--- config.mk ---
export PLATFORM = ihp-sg13g2
export DESIGN_NAME = rom_dump_sequencer_flat
export DESIGN_NICKNAME = d
export VERILOG_FILES = /design/src/rtl/rom_reader_pkg.sv /design/src/rtl/rom_dump_sequencer_if.sv /design/src/rtl/rom_access_timer.sv /design/src/rtl/rom_dump_sequencer.sv /design/src/flat_wrapper.sv
export SDC_FILE = /design/constraint.sdc
export NUM_CORES = 1
export LEC_CHECK = 0
export ABC_AREA = 1
export BUFFER_PORTS_ARGS = -buffer_cell sg13g2_buf_2
export CORE_MARGIN = 20
export CORE_UTILIZATION = 46
export CTS_CLUSTER_SIZE = 8
export DETAILED_ROUTE_END_ITERATION = 8
export PLACE_DENSITY = 0.87
export SYNTH_ARGS = -nofsm -noshare
export SYNTH_HDL_FRONTEND = slang
export SYNTH_SLANG_ARGS = --single-unit
--- constraint.sdc ---
create_clock -name clk -period 1.2 [get_ports clk]
set_clock_uncertainty 0.05 [all_clocks]
set_input_delay 0.36 -clock clk [delete_from_list [all_inputs] [get_ports clk]]
set_output_delay 0.36 -clock clk [all_outputs]
set_load 0.005 [all_outputs]
--- src/rtl/rom_reader_pkg.sv ---
// Shared definitions for the 556PT5/556PT4 ROM dump sequencer: state encoding,
// chip operation codes and chip geometry constants.
package rom_reader_pkg;

  localparam logic [2:0] ST_IDLE    = 3'd0;
  localparam logic [2:0] ST_SETUP   = 3'd1;
  localparam logic [2:0] ST_WAIT    = 3'd2;
  localparam logic [2:0] ST_CAPTURE = 3'd3;
  localparam logic [2:0] ST_HANDOFF = 3'd4;
  localparam logic [2:0] ST_DONE    = 3'd5;

  typedef enum logic [2:0] {
    S_IDLE    = ST_IDLE,
    S_SETUP   = ST_SETUP,
    S_WAIT    = ST_WAIT,
    S_CAPTURE = ST_CAPTURE,
    S_HANDOFF = ST_HANDOFF,
    S_DONE    = ST_DONE
  } state_t;

  // Control lines V1..V4, bit0 = V1
  localparam logic [3:0] OP_IDLE = 4'b0000;
  localparam logic [3:0] OP_READ = 4'b1100;

  localparam int DATA_WIDTH_3604    = 8;
  localparam int ADDRESS_WIDTH_3604 = 9;
  localparam int DATA_WIDTH_3601    = 4;
  localparam int ADDRESS_WIDTH_3601 = 8;

endpackage

--- src/rtl/rom_dump_sequencer_if.sv ---
// Downstream word stream of the ROM dump sequencer (address/data pairs).
interface rom_dump_sequencer_if #(
  parameter int ADDRESS_WIDTH = 9,
  parameter int DATA_WIDTH    = 8
);
  // A word transfers on a rising edge where out_valid && out_ready. Once raised,
  // out_valid and out_addr/out_data hold until that transfer (abort/reset excepted);
  // out_ready may change freely and never depends combinationally on out_valid.
  logic [ADDRESS_WIDTH-1:0] out_addr;
  logic [DATA_WIDTH-1:0]    out_data;
  logic                     out_valid;
  logic                     out_ready;

  modport master (output out_addr, output out_data, output out_valid, input out_ready);
  modport slave  (input out_addr, input out_data, input out_valid, output out_ready);
endinterface

--- src/rtl/rom_access_timer.sv ---
// Access-time down counter: load ACCESS_CYCLES-1, decrement to zero, flag zero.
module rom_access_timer #(
  parameter int ACCESS_CYCLES = 4
) (
  input  logic clk,
  input  logic reset,
  input  logic load,
  input  logic dec,
  output logic zero
);
  localparam int CW = $clog2(ACCESS_CYCLES + 1);

  logic [CW-1:0] count;

  always_ff @(posedge clk or posedge reset) begin
    if (reset) begin
      count <= '0;
    end else if (load) begin
      count <= CW'(ACCESS_CYCLES - 1);
    end else if (dec && (count != '0)) begin
      count <= count - 1'b1;
    end
  end

  assign zero = (count == '0);
endmodule

--- src/rtl/rom_dump_sequencer.sv ---
// Full-chip read sweep of a 556PT5/556PT4 ROM, streaming (address, data) words downstream.
// Optional running checksum output enabled by defining ROM_DUMP_CHECKSUM_EN.
module rom_dump_sequencer
  import rom_reader_pkg::*;
#(
  parameter int DATA_WIDTH    = 8,
  parameter int ADDRESS_WIDTH = 9,
  parameter int ACCESS_CYCLES = 4
) (
  input  logic                     clk,
  input  logic                     reset,
  input  logic                     start,
  input  logic                     abort,
  input  logic [DATA_WIDTH-1:0]    data_line_in,
  output logic [3:0]               operation,
  output logic [ADDRESS_WIDTH-1:0] address_line,
  rom_dump_sequencer_if.master     out_if,
  output logic                     busy,
  output logic                     done,
`ifdef ROM_DUMP_CHECKSUM_EN
  output logic [15:0]              checksum,
`endif
  output state_t                   state_dbg
);
  localparam logic [ADDRESS_WIDTH-1:0] ADDR_MAX = '1;

  state_t                   state, state_next;
  logic [ADDRESS_WIDTH-1:0] addr_q;
  logic [ADDRESS_WIDTH-1:0] out_addr_q;
  logic [DATA_WIDTH-1:0]    out_data_q;
  logic                     out_valid_q;
  logic                     timer_load, timer_dec, timer_zero;
  logic                     abort_hit, start_hit, accept_hit;

  // abort beats both start and out_ready in the same cycle
  assign abort_hit  = abort && (state != S_IDLE);
  assign start_hit  = (state == S_IDLE) && start && !abort;
  assign accept_hit = (state == S_HANDOFF) && out_if.out_ready && !abort;

  rom_access_timer #(.ACCESS_CYCLES(ACCESS_CYCLES)) u_timer (
    .clk   (clk),
    .reset (reset),
    .load  (timer_load),
    .dec   (timer_dec),
    .zero  (timer_zero)
  );

  always_ff @(posedge clk or posedge reset) begin
    if (reset) state <= S_IDLE;
    else       state <= state_next;
  end

  always_comb begin
    state_next = state;
    timer_load = 1'b0;
    timer_dec  = 1'b0;
    operation  = OP_READ;
    busy       = 1'b1;
    done       = 1'b0;
    case (state)
      S_IDLE: begin
        operation = OP_IDLE;
        busy      = 1'b0;
        if (start_hit) state_next = S_SETUP;
      end
      S_SETUP: begin
        timer_load = 1'b1;
        state_next = S_WAIT;
      end
      S_WAIT: begin
        if (timer_zero) state_next = S_CAPTURE;
        else            timer_dec  = 1'b1;
      end
      S_CAPTURE: state_next = S_HANDOFF;
      S_HANDOFF: begin
        if (accept_hit) state_next = (addr_q == ADDR_MAX) ? S_DONE : S_SETUP;
      end
      S_DONE: begin
        operation  = OP_IDLE;
        done       = 1'b1;
        state_next = S_IDLE;
      end
      default: state_next = S_IDLE;
    endcase
    if (abort_hit) begin
      state_next = S_IDLE;
      timer_load = 1'b0;
      timer_dec  = 1'b0;
    end
  end

  always_ff @(posedge clk or posedge reset) begin
    if (reset) begin
      addr_q      <= '0;
      out_addr_q  <= '0;
      out_data_q  <= '0;
      out_valid_q <= 1'b0;
    end else if (abort_hit) begin
      addr_q      <= '0;
      out_valid_q <= 1'b0;
    end else begin
      if (start_hit) addr_q <= '0;
      if (state == S_CAPTURE) begin
        out_data_q  <= data_line_in;
        out_addr_q  <= addr_q;
        out_valid_q <= 1'b1;
      end
      // The last accepted word parks the address back at zero for DONE
      if (accept_hit) begin
        out_valid_q <= 1'b0;
        addr_q      <= (addr_q == ADDR_MAX) ? '0 : addr_q + 1'b1;
      end
    end
  end

`ifdef ROM_DUMP_CHECKSUM_EN
  always_ff @(posedge clk or posedge reset) begin
    if (reset)           checksum <= 16'h0000;
    else if (start_hit)  checksum <= 16'h0000;
    else if (accept_hit) checksum <= checksum + 16'(out_data_q);
  end
`endif

  assign address_line     = addr_q;
  assign out_if.out_addr  = out_addr_q;
  assign out_if.out_data  = out_data_q;
  assign out_if.out_valid = out_valid_q;
  assign state_dbg        = state;

endmodule

--- src/flat_wrapper.sv ---
// flat-port wrapper written by rule: the top's interface ports become plain ports
module rom_dump_sequencer_flat import rom_reader_pkg::*;
#(
  parameter int DATA_WIDTH    = 8,
  parameter int ADDRESS_WIDTH = 9,
  parameter int ACCESS_CYCLES = 4
)
  (clk, reset, start, abort, data_line_in, operation, address_line, busy, done, state_dbg, out_if_out_addr, out_if_out_data, out_if_out_valid, out_if_out_ready);
  rom_dump_sequencer_if #(.ADDRESS_WIDTH(ADDRESS_WIDTH), .DATA_WIDTH(DATA_WIDTH)) out_if_i ();
  input  logic clk;
  input  logic reset;
  input  logic start;
  input  logic abort;
  input  logic [DATA_WIDTH-1:0] data_line_in;
  output logic [3:0] operation;
  output logic [ADDRESS_WIDTH-1:0] address_line;
  output logic busy;
  output logic done;
  output state_t state_dbg;
  output wire logic [$bits(out_if_i.out_addr)-1:0] out_if_out_addr;
  output wire logic [$bits(out_if_i.out_data)-1:0] out_if_out_data;
  output wire logic [$bits(out_if_i.out_valid)-1:0] out_if_out_valid;
  input wire logic [$bits(out_if_i.out_ready)-1:0] out_if_out_ready;
  assign out_if_out_addr = out_if_i.out_addr;
  assign out_if_out_data = out_if_i.out_data;
  assign out_if_out_valid = out_if_i.out_valid;
  assign out_if_i.out_ready = out_if_out_ready;
  rom_dump_sequencer #(.DATA_WIDTH(DATA_WIDTH), .ADDRESS_WIDTH(ADDRESS_WIDTH), .ACCESS_CYCLES(ACCESS_CYCLES)) u_core (.clk(clk), .reset(reset), .start(start), .abort(abort), .data_line_in(data_line_in), .operation(operation), .address_line(address_line), .out_if(out_if_i), .busy(busy), .done(done), .state_dbg(state_dbg));
endmodule
==> run_results.csv, run 1 <==
group,metric,value,unit
job,maxCapViolCount,0,
setup_path,reg2regPathDepth,8,
route,drt_pass1_iterations,4,
floorplan,taps,0,
route,wl_metal4,71,um
pwr,ir_worst_vdd,8.22,mV
pwr,power_density,931,nW/um2
route,routedWlPerCell,22.0,um
timing,hold_violations,0,
grt,overflow,0,
status,status,"finished, final reports clean",
floorplan,rows,19,
route,metal2_length,2880,um
setup_path,startpoint,"u_core.state_dbg[2]$_DFFE_PP0P_",
timing,relSlewSlack,91.2,%
timing,postLayoutSetupSlackWorst,0.0257,ns
floorplan,die_height,117,um
grt,grt_max_degree,9,
floorplan,boundaryPins,49,
hold_path,hold_start,"u_core.out_if.out_addr[2]$_DFFE_PP0P_",
route,wl_metal3,2290,um
place,port_buffers,46,
timing,min_period_over_period,97.9,%
final_layout,fin_cells,238,
grt,grt_usage,5.54,%
logic_synthesis,synthMostInstantiatedCell,"dfrbpq_1",
logic_synthesis,ys_seq_area_share,59.3,%
pwr,combPwrFrac,23.5,%
pwr,seqPwrFrac,58.9,%
clock_network,insertion_delay,0.22,ns
floorplan,dieArea,13700,um2
hold_path,min_path_type,"flip-flop to flip-flop",
timing,fmax,852,MHz
grt,grt_pass1_vias,1259,
logic_synthesis,yosys.area.top_type,"dfrbpq_1",
setup_path,start_kind,"flip-flop",
timing,drv_fanout,0,
place,placed_cells,217,
logic_synthesis,synth_seq_cells,33,
clock_network,ctsHoldBuffers,0,
setup_path,reg2reg_to,"u_core.address_line[8]$_DFFE_PP0P_",
route,drtIter0Drc,91,
logic_synthesis,synth_cells,159,
setup_path,worstSetupPathType,"flip-flop to output port",
logic_synthesis,syn_area_per_cell,17.2,um2
setup_path,path_buf_inv,2,
route,drt_wl_total,5240,um
floorplan,core_region_area,5520,um2
pwr,p_int,0.00248,W
timing,slew_viol_final,0,
hold_path,timing.hold.worst_path_depth,2,
timing,setup_violations,0,
setup_path,cp_slowest_stage_delay,0.21,ns
final_layout,area_delta_synth_final,27.3,%
logic_synthesis,syn-cell-area,2730,um2
place,hpwl,4080,um
timing,period_needed,1.17,ns
final_layout,fin_nets,246,
setup_path,worstReg2RegStart,"u_core.address_line[1]$_DFFE_PP0P_",
logic_synthesis,ys.flop_type,"dfrbpq_1",
timing,rsz0062_at_grt,"true",
setup_path,reg2reg_slack,0.04,ns
route,vias,1244,
setup_path,required,0.79,ns
clock_network,root_buffer,"buf_4",
clock_network,clkSinkCount,33,
grt,antenna_found_initial,0,
pwr,p_sw,0.000754,W
final_layout,diodes,0,
final_layout,layout-drive-gt1-share,32.4,%
setup_path,crit_family,"flip-flops",
logic_synthesis,netlist_top_cells_area,"dfrbpq_1, nand2_1, mux2_1",
grt,grt_pass1_wl,8060,um
hold_path,worstHoldEndpoint,"u_core.out_if.out_addr[2]$_DFFE_PP0P_",
clock_network,numCtsBuffers,9,
clock_network,cts_tree,"done",
clock_network,cts.clk_slew.worst_paths,0.04,ns
logic_synthesis,yosys.cell_types.count,22,
setup_path,crit_fanout,5,
pwr,swShare,23.3,%
clock_network,h-tree-depth,3,
setup_path,endpoint_kind,"output port",
route,drt.antenna.violating_nets,0,
pwr,clkPwrFrac,17.6,%
route,vias_per_cell,5.23,
place,gp_congestion,0.504,
setup_path,critPathArrivalTime,0.76,ns
logic_synthesis,ys_warn_count,1,
setup_path,slowest_stage,"dfrbpq_2",
floorplan,start_util,49.4,%
floorplan,fp.dieW,117,um
logic_synthesis,synth_top_area_share,59.3,%
route,remaining_drc_errors,0,
timing,worstMarginPinSlew,0.220,ns
clock_network,clockBufferDepth,2,
pwr,p_leak,151,nW
place,dp_slack,0.00594,ns
logic_synthesis,synth_common_cells,"dfrbpq_1, nand2_1, inv_1, o21ai_1, nor2_1",
setup_path,crit_chain,"buf_1, and3_1, nor2_2, buf_2",
final_layout,num-fill-cells,273,
[final cells by class]
type,count,area (um2),area share (%)
multi-input combinational,97,931,26.8
clock buffer,9,131,3.76
clock inverter,7,38.1,1.10
inverter,21,122,3.50
timing repair buffer,69,613,17.7
tie,2,14.5,0.418
sequential,33,1620,46.8
[worst max-delay path by stage]
| stage | cells past startpoint | to |
|---|---|---|
| after floorplan | 1 | u_core.address_line[0]$_DFFE_PP0P_ |
| after global placement | 6 | u_core.address_line[7]$_DFFE_PP0P_ |
| after detailed placement | 10 | u_core.state_dbg[2]$_DFFE_PP0P_ |
| after CTS | 5 | operation[2] |
| after global routing | 8 | u_core.address_line[8]$_DFFE_PP0P_ |
| final | 4 | operation[2] |
[per-stage QoR]
stage               area [um2]  hold WS (ns)  total power (W)  setup TNS [ns]  utilization (%)
global placement          3260         0.227          0.00262               0             59.0
floorplan                 2730         0.216          0.00229               0                -
detailed placement        3260         0.233          0.00264               0             59.0
finish                    3470         0.240          0.00323               0             63.0
CTS                       3430         0.245          0.00322               0             62.3
global route              3470         0.252          0.00340          -0.175             63.0
[routing by layer]
layer	GRT usage, %	up-vias	part of all wire, %
Metal5	0	-	0
Metal4	0.0344	0	1.4
Metal3	8.64	16	44
Metal2	14.2	531	55
Metal1	-	697	-
[kinds of logic (layout without fill, tap and decap cells)]
| group | count (synthesis) | in the layout | synth area share [%] |
|---|---|---|---|
| compound gates | 25 | 25 | 8.51 |
| buf+inv | 28 | 106 | 6.45 |
| flops | 33 | 33 | 59.3 |
| mux | 8 | 8 | 5.32 |
| other cells | 1 | 2 | 0.266 |
| simple gates | 64 | 64 | 20.2 |
[placed cells by master (no fill, tap or decap), types with 8 or more instances in the layout]
| master | netlist | final |
|---|---|---|
| nor2_1 | 11 | 10 |
| nand2_1 | 28 | 28 |
| buf_4 | 0 | 10 |
| dfrbpq_1 | 33 | 29 |
| nand3_1 | 9 | 9 |
| mux2_1 | 8 | 8 |
| buf_2 | 3 | 49 |
| a21oi_1 | 9 | 9 |
| buf_1 | 4 | 18 |
| o21ai_1 | 13 | 13 |
| inv_1 | 18 | 24 |
[registers in the layout, summed over array words and instances, names as in the netlist]
signal	count
u_core.out_if.out_addr	9
u_core.address_line	9
u_core.out_if.out_valid	1
u_core.out_if.out_data	8
u_core.state_dbg	3
u_core.u_timer.count	3
[timing repair]
action                                  CTS  global route
resized for setup                         2             4
pin swaps                                 1             5
endpoints found under the setup margin    3             6
setup buffers                             1             4
[power by group through the flow]
stage               Combinational, W  Clock [W]  Sequential [W]
global placement            0.000709          0         0.00191
floorplan                   0.000391          0         0.00190
detailed placement          0.000728          0         0.00191
global route                0.000845   0.000636         0.00192
CTS                         0.000737   0.000581         0.00190
finish                      0.000760   0.000571         0.00190
[worst register-to-register path: cells and delay by family, from the launching register on]
kind | cells | stage delay, ns
DFF | 1 | 0.20
and+or+nand+nor | 6 | 0.62
buffers and inverters | 1 | 0.11
AOI/OAI and AO/OA | 1 | 0.05
(Power assumes the default switching activity.)
==> inputs of run 2 (changes only) <==
--- a/config.mk
+++ b/config.mk
@@ -12,6 +12,7 @@
 export CTS_CLUSTER_SIZE = 8
 export DETAILED_ROUTE_END_ITERATION = 8
 export PLACE_DENSITY = 0.87
+export RECOVER_POWER = 50
 export SYNTH_ARGS = -nofsm -noshare
 export SYNTH_HDL_FRONTEND = slang
 export SYNTH_SLANG_ARGS = --single-unit
==> run_results.csv, run 2 (same netlist as run 1, synthesis figures left out) <==
group,metric,value,unit
job,maxCapViolCount,0,
clock_network,clockBufferDepth,2,
timing,fmax,852,MHz
route,drt.antenna.violating_nets,0,
place,hpwl,4080,um
final_layout,area_delta_synth_final,27.2,%
setup_path,endpoint_kind,"output port",
final_layout,fin_nets,246,
timing,rsz0062_at_grt,"true",
grt,grt_usage,5.54,%
final_layout,diodes,0,
final_layout,final_common_cell,"buf_2",
pwr,combPwrFrac,23.5,%
floorplan,fp.dieW,117,um
setup_path,start_kind,"flip-flop",
pwr,clkPwrFrac,17.6,%
grt,top_usage_layer,"Metal2",
grt,grt_max_degree,9,
route,drtIter0Drc,90,
place,port_buffers,46,
hold_path,min_path_type,"flip-flop to flip-flop",
floorplan,rows,19,
clock_network,h-tree-depth,3,
grt,overflow,0,
setup_path,path_buf_inv,2,
grt,grt_pass1_vias,1259,
pwr,ir_worst_vdd,8.22,mV
route,remaining_drc_errors,0,
route,drt_wl_total,5220,um
setup_path,critPathArrivalTime,0.76,ns
final_layout,final_util,62.9,%
pwr,seqPwrFrac,58.9,%
grt,use_metal3,8.64,%
grt,grt_pass1_wl,8060,um
route,vias_per_cell,5.21,
setup_path,slowest_stage,"dfrbpq_2",
pwr,swShare,23.2,%
timing,slew_viol_final,0,
floorplan,start_util,49.4,%
setup_path,crit_fanout,5,
route,drt_pass1_iterations,4,
timing,timing.setup.tns,0,ns
floorplan,dieArea,13700,um2
timing,hold_violations,0,
setup_path,worstSetupPathType,"flip-flop to output port",
setup_path,reg2regPathDepth,8,
clock_network,ctsHoldBuffers,0,
grt,grt_use_metal4,0.0344,%
route,routedWlPerCell,21.9,um
clock_network,numCtsBuffers,9,
pwr,p_int,0.00248,W
pwr,p_sw,0.000750,W
clock_network,cts_tree,"done",
setup_path,crit_chain,"buf_1, and3_1, nor2_2, buf_2",
timing,worstMarginPinSlew,0.222,ns
route,vias,1241,
setup_path,required,0.79,ns
grt,grtUsagemetal2,14.2,%
floorplan,die_height,117,um
clock_network,clkSinkCount,33,
status,status,"finished, final reports clean",
final_layout,layout_common_cells,"buf_2, dfrbpq_1, nand2_1",
floorplan,taps,0,
timing,drv_fanout,0,
hold_path,timing.hold.worst_path_depth,2,
timing,period_needed,1.17,ns
grt,antenna_found_initial,0,
pwr,power_density,931,nW/um2
place,gp_congestion,0.504,
clock_network,insertion_delay,0.22,ns
setup_path,crit_family,"flip-flops",
floorplan,boundaryPins,49,
setup_path,cp_slowest_stage_delay,0.21,ns
timing,min_period_over_period,97.8,%
clock_network,cts.clk_slew.worst_paths,0.04,ns
final_layout,layout-drive-gt1-share,31.5,%
clock_network,root_buffer,"buf_4",
timing,setup_violations,0,
pwr,p_leak,151,nW
timing,relSlewSlack,91.2,%
setup_path,cp.depth,4,
floorplan,core_region_area,5520,um2
## run 2: cell count changes in the layout (fill, tap and decap cells not counted)
cell   change
buf_1      +2
buf_2      -2
## run 2: cell type report
| cell class | instances | area, um2 |
|---|---|---|
| clock inverter | 7 | 38.1 |
| multi-input combinational | 97 | 931 |
| clock buffer | 9 | 131 |
| sequential | 33 | 1620 |
| timing repair buffer | 69 | 610 |
| inverter | 21 | 122 |
| fill | 275 | 2050 |
| tie | 2 | 14.5 |
## run 2: power by group through the flow
stage          Combinational, W  Clock, W  Sequential (W)
6_report               0.000759  0.000567         0.00190
5_1_grt                0.000845  0.000636         0.00192
4_1_cts                0.000737  0.000581         0.00190
3_5_place_dp           0.000728         0         0.00191
3_3_place_gp           0.000709         0         0.00191
2_1_floorplan          0.000391         0         0.00190
## run 2: final timing paths
path                                                         end                                  start  slack (ns)
hold reg to reg            u_core.out_if.out_addr[2]$_DFFE_PP0P_  u_core.out_if.out_addr[2]$_DFFE_PP0P_        0.24
hold / removal             u_core.out_if.out_addr[2]$_DFFE_PP0P_  u_core.out_if.out_addr[2]$_DFFE_PP0P_        0.24
setup / recovery                                    operation[2]        u_core.state_dbg[2]$_DFFE_PP0P_        0.03
min in group asynchronous  u_core.out_if.out_data[1]$_DFFE_PP0P_                                  reset        0.37
max in group asynchronous  u_core.out_if.out_addr[1]$_DFFE_PP0P_                                  reset        0.44
setup reg to reg              u_core.address_line[8]$_DFFE_PP0P_     u_core.address_line[1]$_DFFE_PP0P_        0.04
## run 2: worst min-delay path, cell delays in order, from the launching register on
cell and delay (ns):
dfrbpq_1 0.18, nand2_1 0.04, o21ai_1 0.04
## run 2: stage by stage
stage               cells  setup WS [ns]  power (W)  area, um2  hold slack (ns)
finish                238         0.0264    0.00323       3470            0.240
global route          238        -0.0445    0.00340       3470            0.252
CTS                   234        0.00469    0.00322       3430            0.245
detailed placement    217        0.00594    0.00264       3260            0.233
global placement      217         0.0431    0.00262       3260            0.227
floorplan             160         0.0103    0.00229       2730            0.216
## run 2: layer usage
layer	vias up	wire length [um]
Metal2	525	2810
Metal5	-	0
Metal1	694	-
Metal3	22	2270
Metal4	0	139
## run 2: what timing repair did
item	CTS	global route
pin swaps	1	5
endpoints found under the hold margin	0	0
resized for setup	2	4
cloned	0	0
setup buffers	1	4
setup endpoints to repair	3	6
==> inputs of run 3 (changes only) <==
--- a/config.mk
+++ b/config.mk
@@ -11,6 +11,7 @@
 export CORE_UTILIZATION = 46
 export CTS_CLUSTER_SIZE = 8
 export DETAILED_ROUTE_END_ITERATION = 8
+export MAX_ROUTING_LAYER = Metal4
 export PLACE_DENSITY = 0.87
 export RECOVER_POWER = 50
 export SYNTH_ARGS = -nofsm -noshare
==> run_results.csv, run 3 (same netlist as run 1, synthesis figures left out) <==
group,metric,value,unit
status,status,"finished, final reports clean",
setup_path,startpoint,"u_core.state_dbg[2]$_DFFE_PP0P_",
grt,overflow,0,
floorplan,taps,0,
final_layout,layout-drive-gt1-share,31.0,%
hold_path,hold_start,"u_core.out_if.out_addr[2]$_DFFE_PP0P_",
route,routedWlPerCell,21.8,um
pwr,finalPower,0.00327,W
clock_network,root_buffer,"buf_4",
setup_path,worstReg2RegStart,"u_core.address_line[0]$_DFFE_PP0P_",
route,vias,1289,
setup_path,crit_fanout,4,
route,drt.antenna.violating_nets,0,
floorplan,rows,19,
timing,timing.setup.tns,0,ns
timing,period_needed,1.17,ns
setup_path,crit_chain,"buf_1, and3_1, nor2_2, buf_2",
timing,hold_violations,0,
job,maxCapViolCount,0,
grt,grt_usage,7.70,%
final_layout,layout_common_cells,"buf_2, buf_1, nand2_1, dfrbpq_1, inv_1",
timing,rsz0062_at_grt,"true",
route,drt_wl_total,5410,um
setup_path,endpoint_kind,"output port",
pwr,p_leak,147,nW
clock_network,clkSinkCount,33,
floorplan,die_height,117,um
floorplan,boundaryPins,49,
clock_network,ctsHoldBuffers,0,
timing,slew_viol_final,0,
final_layout,num-fill-cells,271,
timing,fmax,858,MHz
floorplan,fp.dieW,117,um
grt,antenna_found_initial,0,
clock_network,insertion_delay,0.22,ns
timing,drv_fanout,0,
timing,postLayoutSetupSlackWorst,0.0344,ns
clock_network,cts.clk_slew.worst_paths,0.04,ns
final_layout,final_util,64.3,%
place,gp_congestion,0.625,
setup_path,cp_slowest_stage_delay,0.20,ns
route,wl_metal4,123,um
pwr,power_density,922,nW/um2
setup_path,critPathArrivalTime,0.76,ns
clock_network,cts_tree,"done",
grt,grt_max_degree,9,
place,placed_cells,217,
timing,relSlewSlack,91.2,%
floorplan,dieArea,13700,um2
setup_path,crit_family,"flip-flops",
floorplan,start_util,49.4,%
setup_path,path_buf_inv,2,
final_layout,area_delta_synth_final,30.1,%
final_layout,final_common_cell,"buf_2",
place,hpwl,4080,um
route,drt_pass1_iterations,4,
clock_network,clockBufferDepth,2,
clock_network,h-tree-depth,3,
route,wl_metal3,2340,um
floorplan,core_region_area,5520,um2
setup_path,start_kind,"flip-flop",
final_layout,fin_nets,256,
route,vias_per_cell,5.20,
setup_path,worstSetupPathType,"flip-flop to output port",
clock_network,numCtsBuffers,9,
route,metal2_length,2950,um
final_layout,fin_cells,248,
hold_path,min_path_type,"flip-flop to flip-flop",
setup_path,slowest_stage,"dfrbpq_2",
route,remaining_drc_errors,0,
timing,setup_violations,0,
final_layout,diodes,0,
route,drtIter0Drc,108,
setup_path,required,0.79,ns
place,port_buffers,46,
timing,worstMarginPinSlew,0.220,ns
place,dp_slack,0.00594,ns
pwr,ir_worst_vdd,8.01,mV
grt,grt_pass1_wl,8040,um
timing,min_period_over_period,97.1,%
grt,grt_pass1_vias,1262,
run 3: changes by cell type in the layout (fill, tap and decap cells not counted):
cell	previous run	this run
inv_2	4	3
buf_1	20	29
buf_2	47	48
dfrbpq_2	4	5
inv_4	0	1
dfrbpq_1	29	28
run 3: path summary, 6_finish.rpt:
kind	slack (ns)	cells past startpoint	to
worst max register to register	0.05	8	u_core.address_line[8]$_DFFE_PP0P_
worst min-delay path	0.24	2	u_core.out_if.out_addr[2]$_DFFE_PP0P_
worst max-delay path	0.03	4	operation[2]
max in group asynchronous	0.44	3	u_core.out_if.out_addr[4]$_DFFE_PP0P_
worst min register to register	0.24	2	u_core.out_if.out_addr[2]$_DFFE_PP0P_
min in group asynchronous	0.37	2	u_core.out_if.out_data[1]$_DFFE_PP0P_
run 3: worst register-to-register path, stage delays in order (launching register included):
cell      delay [ns]
dfrbpq_2        0.20
nand2_2         0.07
nor3_2          0.11
nand3_1         0.19
nor3_2          0.16
buf_1           0.11
nand2_1         0.05
nand2_1         0.04
a22oi_1         0.05
run 3: per-stage QoR:
stage	hold WS (ns)	area [um2]
2_1_floorplan	0.216	2730
3_3_place_gp	0.227	3260
3_5_place_dp	0.233	3260
4_1_cts	0.245	3430
5_1_grt	0.252	3550
6_report	0.240	3550
run 3: final cells by class:
cell class | instances | area [um2] | area share [%]
clock buffer | 9 | 131 | 3.68
timing repair buffer | 79 | 684 | 19.3
multi-input combinational | 97 | 931 | 26.2
tie | 2 | 14.5 | 0.409
clock inverter | 7 | 38.1 | 1.07
inverter | 21 | 125 | 3.53
sequential | 33 | 1630 | 45.8
run 3: where the power goes:
group	switching [W]	internal, W
sequential	0.0000910	0.00181
clock	0.000279	0.000292
combinational	0.000401	0.000398
total	0.000771	0.00250
run 3: repair_timing:
item / CTS / global route
setup endpoints to repair: 3 / 6
setup buffers: 1 / 14
resized for setup: 2 / 6
pin swaps: 1 / 8
run 3: routing by layer:
metal   GRT usage, %  vias to the layer above  share of wire, %
Metal3          8.64                       27                43
Metal5             -                        -                 0
Metal4        0.0344                        0               2.3
Metal2          14.1                      549                55
Metal1             -                      713                 -
